<file path="src/rtl/fetch_align_buffer.sv">
// Fetch front end: word-aligned instruction reads into a halfword FIFO, realigned issue to IF/ID.
// RVC (16-bit) alignment is enabled by defining FAB_COMPRESSED_EN; otherwise every instruction is 32-bit.
module fetch_align_buffer #(
    parameter int unsigned DEPTH    = 8,
    parameter logic [31:0] RESET_PC = 32'h0
) (
    input  logic        clk_i,
    input  logic        rst_ni,
    output logic        mem_req_o,
    output logic [31:0] mem_addr_o,
    input  logic        mem_gnt_i,
    input  logic        mem_rvalid_i,
    input  logic [31:0] mem_rdata_i,
    input  logic        redirect_i,
    input  logic [31:0] redirect_pc_i,
    output logic        inst_valid_o,
    input  logic        inst_ready_i,
    output logic [31:0] inst_pc_o,
    output logic [31:0] inst_data_o,
    output logic        inst_compressed_o
);

    localparam int unsigned AW = $clog2(DEPTH);
    localparam int unsigned CW = AW + 1;

    logic [15:0]    fifo_q [DEPTH];
    logic [AW-1:0]  rd_ptr_q, rd_ptr_d, wr_ptr_q, wr_ptr_d;
    logic [CW-1:0]  count_q, count_d;
    logic [31:0]    fetch_pc_q, fetch_pc_d;
    logic [31:0]    head_pc_q, head_pc_d;
    logic           drop_low_q, drop_low_d;
    logic           outstanding_q, outstanding_d;
    logic           kill_q, kill_d;
    logic           mem_req_q, mem_req_d;
    logic [31:0]    mem_addr_q, mem_addr_d;
    logic           inst_valid_q, inst_valid_d;
    logic [31:0]    inst_pc_q, inst_pc_d;
    logic [31:0]    inst_data_q, inst_data_d;
    logic           inst_compressed_q, inst_compressed_d;

    logic [15:0]    head0, head1;
    logic           head_is32, head_ready;
    logic           push_lo, push_hi;
    logic [1:0]     push_cnt, pop_cnt;
    logic           unused_pc_bits;

    assign head0 = fifo_q[rd_ptr_q];
    assign head1 = fifo_q[rd_ptr_q + AW'(1)];
`ifdef FAB_COMPRESSED_EN
    assign head_is32 = (head0[1:0] == 2'b11);
`else
    assign head_is32 = 1'b1;
`endif
    assign head_ready     = head_is32 ? (count_q >= CW'(2)) : (count_q >= CW'(1));
    assign unused_pc_bits = ^redirect_pc_i[1:0];

    always_comb begin
        rd_ptr_d          = rd_ptr_q;
        wr_ptr_d          = wr_ptr_q;
        count_d           = count_q;
        fetch_pc_d        = fetch_pc_q;
        head_pc_d         = head_pc_q;
        drop_low_d        = drop_low_q;
        outstanding_d     = outstanding_q;
        kill_d            = kill_q;
        inst_valid_d      = inst_valid_q;
        inst_pc_d         = inst_pc_q;
        inst_data_d       = inst_data_q;
        inst_compressed_d = inst_compressed_q;
        push_lo           = 1'b0;
        push_hi           = 1'b0;
        pop_cnt           = 2'd0;
        push_cnt          = 2'd0;
        mem_req_d         = 1'b0;
        mem_addr_d        = mem_addr_q;

        if (redirect_i) begin
            rd_ptr_d      = '0;
            wr_ptr_d      = '0;
            count_d       = '0;
            fetch_pc_d    = {redirect_pc_i[31:2], 2'b00};
`ifdef FAB_COMPRESSED_EN
            drop_low_d    = redirect_pc_i[1];
            head_pc_d     = {redirect_pc_i[31:1], 1'b0};
`else
            drop_low_d    = 1'b0;
            head_pc_d     = {redirect_pc_i[31:2], 2'b00};
`endif
            // A response still owed by memory (or granted right now) belongs to the old path.
            kill_d        = (outstanding_q && !mem_rvalid_i) || (mem_req_q && mem_gnt_i);
            outstanding_d = kill_d;
            inst_valid_d  = 1'b0;
        end else begin
            if (mem_rvalid_i && outstanding_q) begin
                outstanding_d = 1'b0;
                if (kill_q) begin
                    kill_d = 1'b0;
                end else begin
                    push_hi    = 1'b1;
                    push_lo    = !drop_low_q;
                    drop_low_d = 1'b0;
                end
            end
            if (mem_req_q && mem_gnt_i) begin
                outstanding_d = 1'b1;
                fetch_pc_d    = fetch_pc_q + 32'd4;
            end
            // Output stage refills whenever it is empty or being consumed.
            if (!inst_valid_q || inst_ready_i) begin
                inst_valid_d = head_ready;
                if (head_ready) begin
                    pop_cnt           = head_is32 ? 2'd2 : 2'd1;
                    inst_pc_d         = head_pc_q;
                    inst_data_d       = head_is32 ? {head1, head0} : {16'h0, head0};
                    inst_compressed_d = !head_is32;
                    head_pc_d         = head_pc_q + (head_is32 ? 32'd4 : 32'd2);
                end
            end
            push_cnt = {1'b0, push_lo} + {1'b0, push_hi};
            count_d  = count_q + CW'(push_cnt) - CW'(pop_cnt);
            rd_ptr_d = rd_ptr_q + AW'(pop_cnt);
            wr_ptr_d = wr_ptr_q + AW'(push_cnt);
        end

        mem_req_d  = !redirect_i && !outstanding_d && ((CW'(DEPTH) - count_d) >= CW'(2));
        mem_addr_d = fetch_pc_d;
    end

    always_ff @(posedge clk_i or negedge rst_ni) begin
        if (!rst_ni) begin
            rd_ptr_q          <= '0;
            wr_ptr_q          <= '0;
            count_q           <= '0;
            fetch_pc_q        <= {RESET_PC[31:2], 2'b00};
            head_pc_q         <= RESET_PC;
            drop_low_q        <= 1'b0;
            outstanding_q     <= 1'b0;
            kill_q            <= 1'b0;
            mem_req_q         <= 1'b0;
            mem_addr_q        <= {RESET_PC[31:2], 2'b00};
            inst_valid_q      <= 1'b0;
            inst_pc_q         <= RESET_PC;
            inst_data_q       <= 32'h0;
            inst_compressed_q <= 1'b0;
        end else begin
            rd_ptr_q          <= rd_ptr_d;
            wr_ptr_q          <= wr_ptr_d;
            count_q           <= count_d;
            fetch_pc_q        <= fetch_pc_d;
            head_pc_q         <= head_pc_d;
            drop_low_q        <= drop_low_d;
            outstanding_q     <= outstanding_d;
            kill_q            <= kill_d;
            mem_req_q         <= mem_req_d;
            mem_addr_q        <= mem_addr_d;
            inst_valid_q      <= inst_valid_d;
            inst_pc_q         <= inst_pc_d;
            inst_data_q       <= inst_data_d;
            inst_compressed_q <= inst_compressed_d;
        end
    end

    // Halfword storage needs no reset; occupancy is tracked by count_q.
    always_ff @(posedge clk_i) begin
        if (push_lo) begin
            fifo_q[wr_ptr_q]          <= mem_rdata_i[15:0];
            fifo_q[wr_ptr_q + AW'(1)] <= mem_rdata_i[31:16];
        end else if (push_hi) begin
            fifo_q[wr_ptr_q]          <= mem_rdata_i[31:16];
        end
    end

    assign mem_req_o         = mem_req_q;
    assign mem_addr_o        = mem_addr_q;
    assign inst_valid_o      = inst_valid_q;
    assign inst_pc_o         = inst_pc_q;
    assign inst_data_o       = inst_data_q;
    assign inst_compressed_o = inst_compressed_q;

endmodule
</file>
<file path="config.mk">
export PLATFORM = asap7
export DESIGN_NAME = fetch_align_buffer
export DESIGN_NICKNAME = d
export VERILOG_FILES = /design/src/rtl/fetch_align_buffer.sv
export SDC_FILE = /design/constraint.sdc
export NUM_CORES = 1
export LEC_CHECK = 0
export BUFFER_PORTS_ARGS = -buffer_cell BUFx2_ASAP7_75t_R
export CAP_MARGIN = 20
export CORE_MARGIN = 1
export CORE_UTILIZATION = 60
export CORNER = TC
export DETAILED_ROUTE_END_ITERATION = 10
export PLACE_DENSITY = 0.83
export SYNTH_ARGS = -nofsm -noshare
export SYNTH_HDL_FRONTEND = slang
export SYNTH_SLANG_ARGS = --single-unit
</file>
<file path="constraint.sdc">
# times in ps, capacitances in fF
create_clock -name clk_i -period 542 [get_ports clk_i]
set_input_delay 81.3 -clock clk_i [delete_from_list [all_inputs] [get_ports clk_i]]
set_output_delay 81.3 -clock clk_i [all_outputs]
set_load 1 [all_outputs]
</file>
Word-level counts from Yosys, hierarchy flattened
Memory sizes are Yosys's and may differ from the RTL's. A register that Yosys moved wholly into a read port is not among the register bits.
Index checks and enable logic that the tools add are counted.
- register bits: 111
- bits in writable memories: 128
- memories kept: 1
- memories (memory ; words ; bits a word ; rd ports ; clocked after memory_dff ; wr ports ; RTL line ; RTL):
    fifo_q ; 8 ; 16 ; 2 ; 2 ; 2 ; 26 ; logic [15:0] fifo_q [DEPTH];
- add/sub/neg operators: 10
- order comparisons: 2
- equality and inequality tests: 1
- muxes and demuxes: 35
- bitwise gates (word level): 2
- reductions and logical operators: 21
- operator list (kind ; number):
    $mux 32 ; 5
    $add 32x3->32 const B ; 2
    $mux 1 ; 23
    $mux 16 ; 1
    $ge 4x2->1 const B ; 2
    $reduce_bool 2->1 ; 4
    $logic_not 1->1 ; 7
    $add 3x1->3 const B ; 2
    $add 3x2->3 ; 2
    $mux 2 ; 3
    $mux 3 ; 2
    $logic_and 1x1->1 ; 5
    $add 4x2->4 ; 1
    $mux 4 ; 1
    $reduce_and 2->1 ; 2
    $sub 4x2->4 ; 1
    $sub 4x4->4 const A ; 1
    $reduce_and 3->1 ; 1
    $add 1x1->2 ; 1
    $logic_or 1x1->1 ; 2
    $ne 2x2->1 const B ; 1
    $not 1->1 ; 1
    $or 1x1->1 ; 1

Longest topological paths before layout
Gate-level depths: netlist of the first run.
- depth after elaboration: 11
- mapped depth: 9
- mapped depth without buffers: 9

Worst setup path after synthesis of the first run
No wires, ideal clock.
- path kind: register to register
- start point: register count_q[2]
- end point: register mem_req_q, in the netlist mem_req_o
- setup time: 23.6 ps
- arrival: 362.7 ps
- required time: 518.4 ps
- setup slack: 155.6 ps
- cell stages (with the launch flop): 10
- clock period less this slack: 386.4 ps
- path through: DFFASRHQNx1 -> NAND3x1 -> AOI21x1 -> XNOR2x2 -> FAx1 -> XNOR2x2 -> XNOR2x2 -> OR3x1 -> OA33x2 -> OAI21x1
- longest elaborated chain between the ends: 9
- ends and longest elaborated chain (element ; RTL line ; RTL):
    start, declared ; 28 ; logic [CW-1:0] count_q, count_d;
    start signal, assigned ; 148 ; count_q <= count_d;
    $ge 4x2->1 ; 54 ; assign head_ready = head_is32 ? (count_q >= CW'(2)) : (count_q >= CW'(1));
    $mux 2 ; 111 ; if (head_ready) begin
    $mux 2 ; 109 ; if (!inst_valid_q || inst_ready_i) begin
    $mux 2 ; 77 ; if (redirect_i) begin
    $sub 4x2->4 (*) ; 120 ; count_d = count_q + CW'(push_cnt) - CW'(pop_cnt);
    $mux 4 (*) ; 77 ;
    $sub 4x4->4 (*) ; 125 ; mem_req_d = !redirect_i && !outstanding_d && ((CW'(DEPTH) - count_d) >= CW'(2));
    $ge 4x2->1 (*) ; 125 ;
    $logic_and 1x1->1 (*) ; 125 ;
    named net mem_req_d ; 34 ; logic mem_req_q, mem_req_d;
    end signal, assigned ; 154 ; mem_req_q <= mem_req_d;
    end, declared ; 34 ;
Mark *: on every way through the listed nets, which the timed path passes. The rest lies on a longest branch. The select of a mux whose other input is x is not followed.
A chain may end at the register's enable or synchronous reset.

Worst setup path in the final report of the first run
Ends and elaborated chain as after synthesis.

==> impl_metrics.env, run 1 <==
export IMPL_die_area_um2=382
export IMPL_grt_pass1_vias=11600
export IMPL_max_vdd_ir_drop_mv=3.47
export IMPL_finalHoldViolations=0
export IMPL_start_util_pct=61.1
export IMPL_grt_util_all_layers_pct=11.2
export IMPL_hold_start="redirect_pc_i[29]"
export IMPL_synth_main_ff_cell="DFFASRHQNx1"
export IMPL_dr_first_iter_drc_count=277
export IMPL_r2r_end="mem_req_o"
export IMPL_cts_resized=0
export IMPL_drt_pass1_iterations=6
export IMPL_start_kind="register"
export IMPL_min_path_cells=3
export IMPL_yosys_area_share_simple_pct=20.0
export IMPL_drc_errors=0
export IMPL_placed_cell_area_um2=201
export IMPL_htree_levels=1
export IMPL_ys_async_sr_fraction_pct=51.1
export IMPL_grt_max_degree=97
export IMPL_cts_setup_buffers=0
export IMPL_max_slew_margin_pct=12.7
export IMPL_status="complete, no violations"
export IMPL_syn_inst=1356
export IMPL_yosys_area_share_adder_pct=0.110
export IMPL_hpwlAfterDp_um=2350
export IMPL_r2r_cells=9
export IMPL_ys_types=38
export IMPL_die_x_um=19.6
export IMPL_drive_above_1_share_pct=30.0
export IMPL_multi_input_area_um2=82.2
export IMPL_io_buffers=161
export IMPL_seqCellArea_um2=88.1
export IMPL_drtAntennaViolNets=0
export IMPL_slew_violations=0
export IMPL_max_freq_ghz=2.48
export IMPL_min_to="mem_addr_o[29]"
export IMPL_synth_compound_area_share_pct=20.4
export IMPL_numCtsBuffers=31
export IMPL_layout_commonest_cell="BUFx2"
export IMPL_syn_area_um2=185
export IMPL_cts_hold_buffers_added=30
export IMPL_grt_pass1_wl_um=5720
export IMPL_finalWirelength_um=3590
export IMPL_n_antenna_cell=0
export IMPL_grt_overflow=0
export IMPL_fin_skew_ps=8.75
export IMPL_power_mw=2.27
export IMPL_tightestPinTransition_ps=279
export IMPL_ctsRootBufferMaster="BUFx4"
export IMPL_die_y_um=19.6
export IMPL_wl_m3_um=1780
export IMPL_r2r_start="count_q[2]"
export IMPL_fin_crit_ps=403
export IMPL_rsz0062_at_grt="false"
export IMPL_yosysWarnings=1
export IMPL_fp_row_count=64
export IMPL_p_per_area_nw_per_um2=10700
export IMPL_synth_seq_cells=262
export IMPL_synth_xor_area_share_pct=3.94
export IMPL_m2_length_um=1270
export IMPL_synth_area_per_cell_um2=0.136
export IMPL_finalInstanceArea_um2=213
export IMPL_holdCritPathClass="in -> reg"
export IMPL_cp_data_arrival_time_ps=489
export IMPL_gp_congestion=0.578
export IMPL_crit_required_ps=628
export IMPL_clock_path_buffers=3
export IMPL_syn_to_final_growth_pct=15.2
export IMPL_p_leak_nw=157
export IMPL_crit_fanout=6
export IMPL_layout_common_cells="BUFx2 (212), AO21x1 (192), INVx1 (177)"
export IMPL_critPathCaptureType="register"
export IMPL_via_per_inst=7.07
export IMPL_ff2ff_setup_slack_ps=139
export IMPL_yosysSeqAreaShare_pct=47.7
export IMPL_fin_setup_tns_ps=0
export IMPL_period_share_pct=74.3
export IMPL_synth_comb_area_leader="compound AO/OA/AOI/OAI gates"
export IMPL_cts_tree="built"
export IMPL_critPathKind="reg -> reg"
export IMPL_cap_violations=0
export IMPL_clock_sink_count=262
export IMPL_setup_viol=0
export IMPL_nNetsFinal=1728
export IMPL_clk_pin_slew_worst_paths_ps=16
export IMPL_vias=12800
export IMPL_clock_latency_ps=105
export IMPL_avgRoutedWirePerCell_um=1.99
export IMPL_m4_length_um=411
export IMPL_coreArea_um2=302
export IMPL_nFillCells=1501
export IMPL_ios=169
export IMPL_hold_slack_ps=7.15
[routing by layer]
metal | GRT usage (%) | share of wire (%)
M7 | 0 | 0
M6 | 0 | 0
M5 | 2.90 | 3.8
M4 | 2.06 | 11
M3 | 23.1 | 49
M2 | 26.5 | 35
[kinds of logic after synthesis]
kind of cell             Yosys count
buffers and inverters            266
AO/OA/AOI/OAI                    373
flip-flops                       262
other                              2
XOR/XNOR                          45
adder cells (fa/ha/maj)            1
AND/OR/NAND/NOR                  407
[critical path, stage by stage, from the launching register on]
cell and delay, ps:
DFFASRHQNx1 79, NAND3x1 46, AOI21x1 38, XNOR2x2 39
FAx1 27, XNOR2x2 43, XNOR2x2 31, OR3x1 30
OA33x2 42, OAI21x1 9
[per-stage QoR]
step                      setup WS (ps)  std cells  utilization (%)
after floorplan                     156       1493                -
after global placement              130       1708             66.5
after detailed placement            126       1708             66.5
after CTS                           140       1796             70.1
after global routing                126       1810             70.4
final                               139       1810             70.4
[state kept, by name (all words and copies together), names as in the netlist]
signal         count
rd_ptr_q           2
kill_q             1
count_q            4
inst_pc_o         30
outstanding_q      1
head_pc_q         30
inst_data_o       32
wr_ptr_q           2
inst_valid_o       1
fifo_q           128
mem_addr_o        30
mem_req_o          1
[how the worst max path moves through the flow]
stage	cells after the start	slack [ps]	start	to
after floorplan	9	156	count_q[2]	mem_req_o
after global placement	10	130	inst_ready_i	mem_req_o
after detailed placement	10	126	inst_ready_i	mem_req_o
after CTS	9	140	count_q[2]	mem_req_o
after global routing	9	126	count_q[2]	mem_req_o
final	9	139	count_q[2]	mem_req_o
[cells in the mapped netlist (14+ instances only)]
master / n / area (um^2)
AND2x2: 62 / 5.42
AO21x1: 192 / 16.8
AOI21x1: 39 / 4.55
BUFx2: 83 / 6.05
DFFASRHQNx1: 134 / 50.8
DFFHQNx1: 128 / 37.3
INVx1: 177 / 7.74
NAND2x1: 80 / 7.00
NOR2x1: 148 / 12.9
OA211x2: 69 / 8.05
OA21x2: 35 / 3.57
OAI21x1: 25 / 2.92
OR2x2: 14 / 1.22
OR3x1: 42 / 3.67
OR4x1: 30 / 3.06
XNOR2x2: 33 / 5.29
[where the power goes]
group          internal [mW]  switching [mW]
combinational          0.447           0.401
sequential             0.809           0.124
clock                  0.285           0.205
[cell type report]
type | count | share of cell area (%)
Tie cell | 139 | 2.86
Sequential cell | 262 | 41.4
Clock buffer | 57 | 3.95
Timing Repair Buffer | 220 | 7.73
Tap cell | 128 | 1.75
Inverter | 177 | 3.64
Clock inverter | 1 | 0.0548
Multi-Input combinational cell | 826 | 38.6
(Power assumes the default switching activity.)
==> run 2, diff against run 1 <==
--- a/config.mk
+++ b/config.mk
@@ -8,10 +8,10 @@
 export BUFFER_PORTS_ARGS = -buffer_cell BUFx2_ASAP7_75t_R
 export CAP_MARGIN = 20
 export CORE_MARGIN = 1
-export CORE_UTILIZATION = 60
+export CORE_UTILIZATION = 59
 export CORNER = TC
 export DETAILED_ROUTE_END_ITERATION = 10
-export PLACE_DENSITY = 0.83
+export PLACE_DENSITY = 0.82
 export SYNTH_ARGS = -nofsm -noshare
 export SYNTH_HDL_FRONTEND = slang
 export SYNTH_SLANG_ARGS = --single-unit
==> constraint.sdc (replaced) <==
# times in ps, capacitances in fF
create_clock -name clk_i -period 390 [get_ports clk_i]
set_input_delay 58.5 -clock clk_i [delete_from_list [all_inputs] [get_ports clk_i]]
set_output_delay 58.5 -clock clk_i [all_outputs]
set_load 1 [all_outputs]
==> impl_metrics.env, run 2 (synthesis gave the netlist of run 1 again) <==
export IMPL_utilization_pct=70.7
export IMPL_syn_to_final_growth_pct=18.6
export IMPL_grt_max_degree=98
export IMPL_clk_pin_slew_worst_paths_ps=16
export IMPL_max_slew_margin_pct=36.9
export IMPL_tightestPinTransition_ps=202
export IMPL_p_leak_nw=164
export IMPL_fp_row_count=65
export IMPL_rsz0062_at_grt="false"
export IMPL_avgRoutedWirePerCell_um=1.97
export IMPL_fin_setup_tns_ps=0
export IMPL_setup_viol=0
export IMPL_cp_num_buf_inv=0
export IMPL_layout_common_cells="BUFx2 (289), AO21x1 (192), INVx1 (177)"
export IMPL_cpMaxStageDelayCell="DFFASRHQNx1"
export IMPL_clock_sink_count=262
export IMPL_largest_reg_flops=128
export IMPL_drive_above_1_share_pct=33.4
export IMPL_max_freq_ghz=2.67
export IMPL_cap_violations=0
export IMPL_drc_errors=0
export IMPL_finalHoldViolations=0
export IMPL_fin_crit_ps=375
export IMPL_n_antenna_cell=0
export IMPL_clock_path_buffers=3
export IMPL_layout_commonest_cell="BUFx2"
export IMPL_slew_violations=0
export IMPL_crit_required_ps=472
export IMPL_start_util_pct=59.6
export IMPL_via_per_inst=6.94
export IMPL_die_area_um2=388
export IMPL_holdCritPathClass="in -> reg"
export IMPL_ios=169
export IMPL_cp_cell_sequence="NOR3x1 > AOI21x1 > XNOR2x2 > FAx1 > XNOR2x2 > XNOR2x2 > OR3x1 > OA33x2 > OAI21x1"
export IMPL_cp_slowest_stage_delay_ps=73
export IMPL_power_mw=3.17
export IMPL_die_x_um=19.7
export IMPL_nNetsFinal=1814
export IMPL_grt_util_all_layers_pct=11.5
export IMPL_drt_pass1_iterations=4
export IMPL_dr_first_iter_drc_count=246
export IMPL_die_y_um=19.7
export IMPL_crit_fanout=4
export IMPL_largest_register="fifo_q"
export IMPL_critPathCaptureType="register"
export IMPL_max_vdd_ir_drop_mv=3.94
export IMPL_grt_pass1_wl_um=5940
export IMPL_ctsRootBufferMaster="BUFx4"
export IMPL_cp_data_arrival_time_ps=457
export IMPL_gp_congestion=0.576
export IMPL_numCtsBuffers=30
export IMPL_cts_setup_buffers=0
export IMPL_path_common_cell="XNOR2x2"
export IMPL_grt_overflow=0
export IMPL_finalWirelength_um=3730
export IMPL_start_kind="register"
export IMPL_fin_skew_ps=9.13
export IMPL_htree_levels=1
export IMPL_coreArea_um2=310
export IMPL_p_per_area_nw_per_um2=14500
export IMPL_clock_latency_ps=103
export IMPL_drtAntennaViolNets=0
export IMPL_critPathTopFamily="XOR/XNOR gates"
export IMPL_grt_pass1_vias=12200
export IMPL_hpwlAfterDp_um=2480
export IMPL_vias=13200
export IMPL_cts_tree="built"
export IMPL_period_share_pct=96.2
export IMPL_status="complete, no violations"
export IMPL_io_buffers=161
export IMPL_critPathKind="reg -> reg"
-- run 2: final timing paths --
path / start / to / slack (ps) / cells past startpoint
min: redirect_pc_i[25] / mem_addr_o[25] / 3 / 4
max in group asynchronous: rst_ni / inst_pc_o[10] / 271 / 4
min reg2reg: inst_data_o[20] / inst_data_o[20] / 57 / 1
min in group asynchronous: rst_ni / mem_addr_o[5] / 4 / 3
max reg2reg: count_q[1] / mem_req_o / 15 / 9
max: count_q[1] / mem_req_o / 15 / 9
-- run 2: layout make-up --
type | count | area [um^2]
inverters | 177 | 7.74
repair buffers | 307 | 23.3
fillers | 1515 | 90.7
multi-input cells | 826 | 82.2
flip-flops and latches | 262 | 88.1
clock buffers | 56 | 8.06
well taps | 130 | 3.79
tie cells | 139 | 6.08
-- run 2: routing by layer --
layer	up-vias	global-route usage, %	routed length [um]	part of all wire, %
M2	7054	26.4	1270	34
M5	0	3.04	153	4.1
M3	879	24.4	1870	50
M1	5074	-	-	-
M6	0	0	0	0
M7	-	0	0	0
M4	166	2.41	438	12
-- run 2: stage by stage --
stage / instance area [um^2] / hold WS, ps / cells / setup slack, ps
6_report: 219 / 2.93 / 1897 / 15.0
2_1_floorplan: 191 / 37.3 / 1493 / 3.63
4_1_cts: 219 / 1.40 / 1895 / 16.0
3_5_place_dp: 203 / 58.5 / 1725 / 12.0
5_1_grt: 219 / 0.00537 / 1897 / 6.70
3_3_place_gp: 203 / 57.9 / 1725 / 17.0
-- run 2: timing repair --
| action | in CTS | in global routing |
|---|---|---|
| hold buffers | 114 | 2 |
| gates resized for setup | 0 | 0 |
| setup endpoints to repair | 0 | 0 |
| hold endpoints to repair | 246 | 2 |
-- run 2: tightest hold or removal path: cells and delay by family --
kind / cells / cell delay [ps]
buf+inv: 2 / 32
simple gates: 1 / 18
compound gates: 1 / 11
-- run 2: where the power goes --
group,switching (mW),total (mW),internal [mW]
combinational,0.576,1.22,0.647
sequential,0.168,1.29,1.12
clock,0.278,0.655,0.378
==> run 3, diff against run 2 <==
--- a/config.mk
+++ b/config.mk
@@ -8,10 +8,11 @@
 export BUFFER_PORTS_ARGS = -buffer_cell BUFx2_ASAP7_75t_R
 export CAP_MARGIN = 20
 export CORE_MARGIN = 1
-export CORE_UTILIZATION = 59
+export CORE_UTILIZATION = 60
 export CORNER = TC
 export DETAILED_ROUTE_END_ITERATION = 10
-export PLACE_DENSITY = 0.82
+export PLACE_DENSITY = 0.83
+export RECOVER_POWER = 50
 export SYNTH_ARGS = -nofsm -noshare
 export SYNTH_HDL_FRONTEND = slang
 export SYNTH_SLANG_ARGS = --single-unit
==> constraint.sdc (replaced) <==
# times in ps, capacitances in fF
create_clock -name clk_i -period 485 [get_ports clk_i]
set_input_delay 72.75 -clock clk_i [delete_from_list [all_inputs] [get_ports clk_i]]
set_output_delay 72.75 -clock clk_i [all_outputs]
set_load 1 [all_outputs]
==> impl_metrics.env, run 3 (synthesis gave the netlist of run 1 again) <==
export IMPL_die_x_um=19.6
export IMPL_die_area_um2=382
export IMPL_p_switching_uw=815
export IMPL_cts_hold_buffers_added=47
export IMPL_cpMaxStageDelayCell="DFFASRHQNx1"
export IMPL_path_common_cell="XNOR2x2"
export IMPL_clk_pin_slew_worst_paths_ps=17
export IMPL_period_share_pct=83.5
export IMPL_drive_above_1_share_pct=30.3
export IMPL_p_leak_nw=157
export IMPL_cts_resized=0
export IMPL_clock_sink_count=262
export IMPL_hold_start="redirect_pc_i[8]"
export IMPL_avgRoutedWirePerCell_um=1.98
export IMPL_holdCritPathClass="in -> reg"
export IMPL_htree_levels=1
export IMPL_dp_slack_ps=76.4
export IMPL_numCtsBuffers=31
export IMPL_rsz0062_at_grt="false"
export IMPL_cts_tree="built"
export IMPL_status="finished with violations"
export IMPL_n_antenna_cell=0
export IMPL_clockPowerShare_pct=21.4
export IMPL_ctsRootBufferMaster="BUFx4"
export IMPL_vias=12800
export IMPL_cp_num_buf_inv=0
export IMPL_syn_to_final_growth_pct=15.3
export IMPL_violations="slew limit"
export IMPL_max_slew_margin_pct=-35.4
export IMPL_cp_data_arrival_time_ps=489
export IMPL_finalHoldViolations=0
export IMPL_r2r_cells=9
export IMPL_io_buffers=161
export IMPL_critPathTopFamily="XOR/XNOR gates"
export IMPL_drtAntennaViolNets=0
export IMPL_internal_power_mw=1.72
export IMPL_coreArea_um2=302
export IMPL_r2r_start="count_q[2]"
export IMPL_grt_util_all_layers_pct=11.2
export IMPL_min_path_cells=3
export IMPL_grt_pass1_vias=11800
export IMPL_layout_commonest_cell="BUFx2"
export IMPL_p_per_area_nw_per_um2=11900
export IMPL_drc_errors=0
export IMPL_fin_skew_ps=8.00
export IMPL_r2r_end="mem_req_o"
export IMPL_cts_setup_buffers=0
export IMPL_slew_violations=83
export IMPL_grt_overflow=0
export IMPL_setup_viol=0
export IMPL_cp_cell_sequence="NAND3x1 > AOI21x1 > XNOR2x2 > FAx1 > XNOR2x2 > XNOR2x2 > OR3x1 > OA33x2 > OAI21x1"
export IMPL_layout_common_cells="BUFx2 (231), AO21x1 (192), INVx1 (177)"
export IMPL_die_y_um=19.6
export IMPL_crit_fanout=6
export IMPL_clock_path_buffers=3
export IMPL_start_util_pct=61.1
export IMPL_finalWirelength_um=3590
export IMPL_seqPwrFrac_pct=41.4
export IMPL_fin_setup_tns_ps=0
export IMPL_dr_first_iter_drc_count=364
export IMPL_cap_violations=0
export IMPL_crit_required_ps=569
export IMPL_start_kind="register"
export IMPL_gp_congestion=0.572
export IMPL_min_to="head_pc_q[8]"
export IMPL_tightestPinTransition_ps=433
export IMPL_critPathKind="reg -> reg"
export IMPL_hpwlAfterDp_um=2370
export IMPL_fin_crit_ps=405
export IMPL_ff2ff_setup_slack_ps=80
export IMPL_max_freq_ghz=2.47
export IMPL_via_per_inst=7.03
export IMPL_clock_latency_ps=105
export IMPL_switching_share_pct=32.2
export IMPL_drt_pass1_iterations=4
export IMPL_fin_ws_ps=79.8
export IMPL_cp_slowest_stage_delay_ps=80
export IMPL_largest_reg_flops=128
export IMPL_max_vdd_ir_drop_mv=3.93
export IMPL_nNetsFinal=1735
export IMPL_fp_row_count=64
export IMPL_grt_max_degree=97
export IMPL_grt_pass1_wl_um=5700
export IMPL_largest_register="fifo_q"
export IMPL_critPathCaptureType="register"
export IMPL_power_combinational_fraction_pct=37.3
export IMPL_ios=169
[run 3: cell count changes in the layout (fill, tap and decap cells not counted), moves of 2 or more]
cell / before / now
BUFx6f: 7 / 4
BUFx4f: 8 / 4
BUFx3: 23 / 4
BUFx2: 289 / 231
BUFx8: 27 / 33
BUFx4: 5 / 3
[run 3: stage by stage]
step / instance area [um^2] / util (%) / instances / total power [mW] / hold slack [ps]
finish: 213 / 70.5 / 1817 / 2.54 / 7.62
global route: 213 / 70.5 / 1817 / 2.62 / 1.18
CTS: 213 / 70.5 / 1811 / 2.54 / 2.33
detailed placement: 201 / 66.6 / 1706 / 2.00 / 58.0
global placement: 201 / 66.6 / 1706 / 1.99 / 57.8
floorplan: 191 / - / 1493 / 1.82 / 51.6
[run 3: per-layer routing]
metal / vias up / global-route usage (%) / part of all wire (%) / wire, um
M6: 0 / 0 / 0 / 0
M2: 6834 / 25.4 / 34 / 1220
M3: 889 / 23.9 / 50 / 1810
M1: 4916 / - / - / -
M4: 139 / 2.18 / 12 / 421
M5: 0 / 2.77 / 3.8 / 135
M7: - / 0 / 0 / 0
[run 3: how the worst max path moves through the flow]
stage,end,depth (start not counted),slack [ps],startpoint
after floorplan,mem_req_o,9,99,count_q[2]
after global placement,mem_req_o,10,81,inst_ready_i
after detailed placement,mem_req_o,10,76,inst_ready_i
after CTS,mem_req_o,9,80,count_q[2]
after global routing,mem_req_o,9,66,count_q[2]
final,mem_req_o,9,80,count_q[2]
[run 3: worst min-delay path, cell delays in order]
cell,delay (ps)
BUFx2,15
BUFx2,19
AO21x1,19
[run 3: power groups by stage]
stage / Clock (mW) / Sequential, mW / Combinational [mW]
6_report: 0.541 / 1.05 / 0.945
5_1_grt: 0.566 / 1.06 / 0.996
4_1_cts: 0.545 / 1.05 / 0.947
3_5_place_dp: 0 / 1.07 / 0.937
3_3_place_gp: 0 / 1.06 / 0.927
2_1_floorplan: 0 / 1.04 / 0.785
[run 3: area by class of cell]
type,instances,area [um^2]
clock inverters,2,0.190
flip-flops and latches,262,88.1
fillers,1544,89.2
tie cells,139,6.08
well taps,128,3.73
repair buffers,227,16.9
multi-input cells,826,82.2
inverters,177,7.74
clock buffers,56,8.24
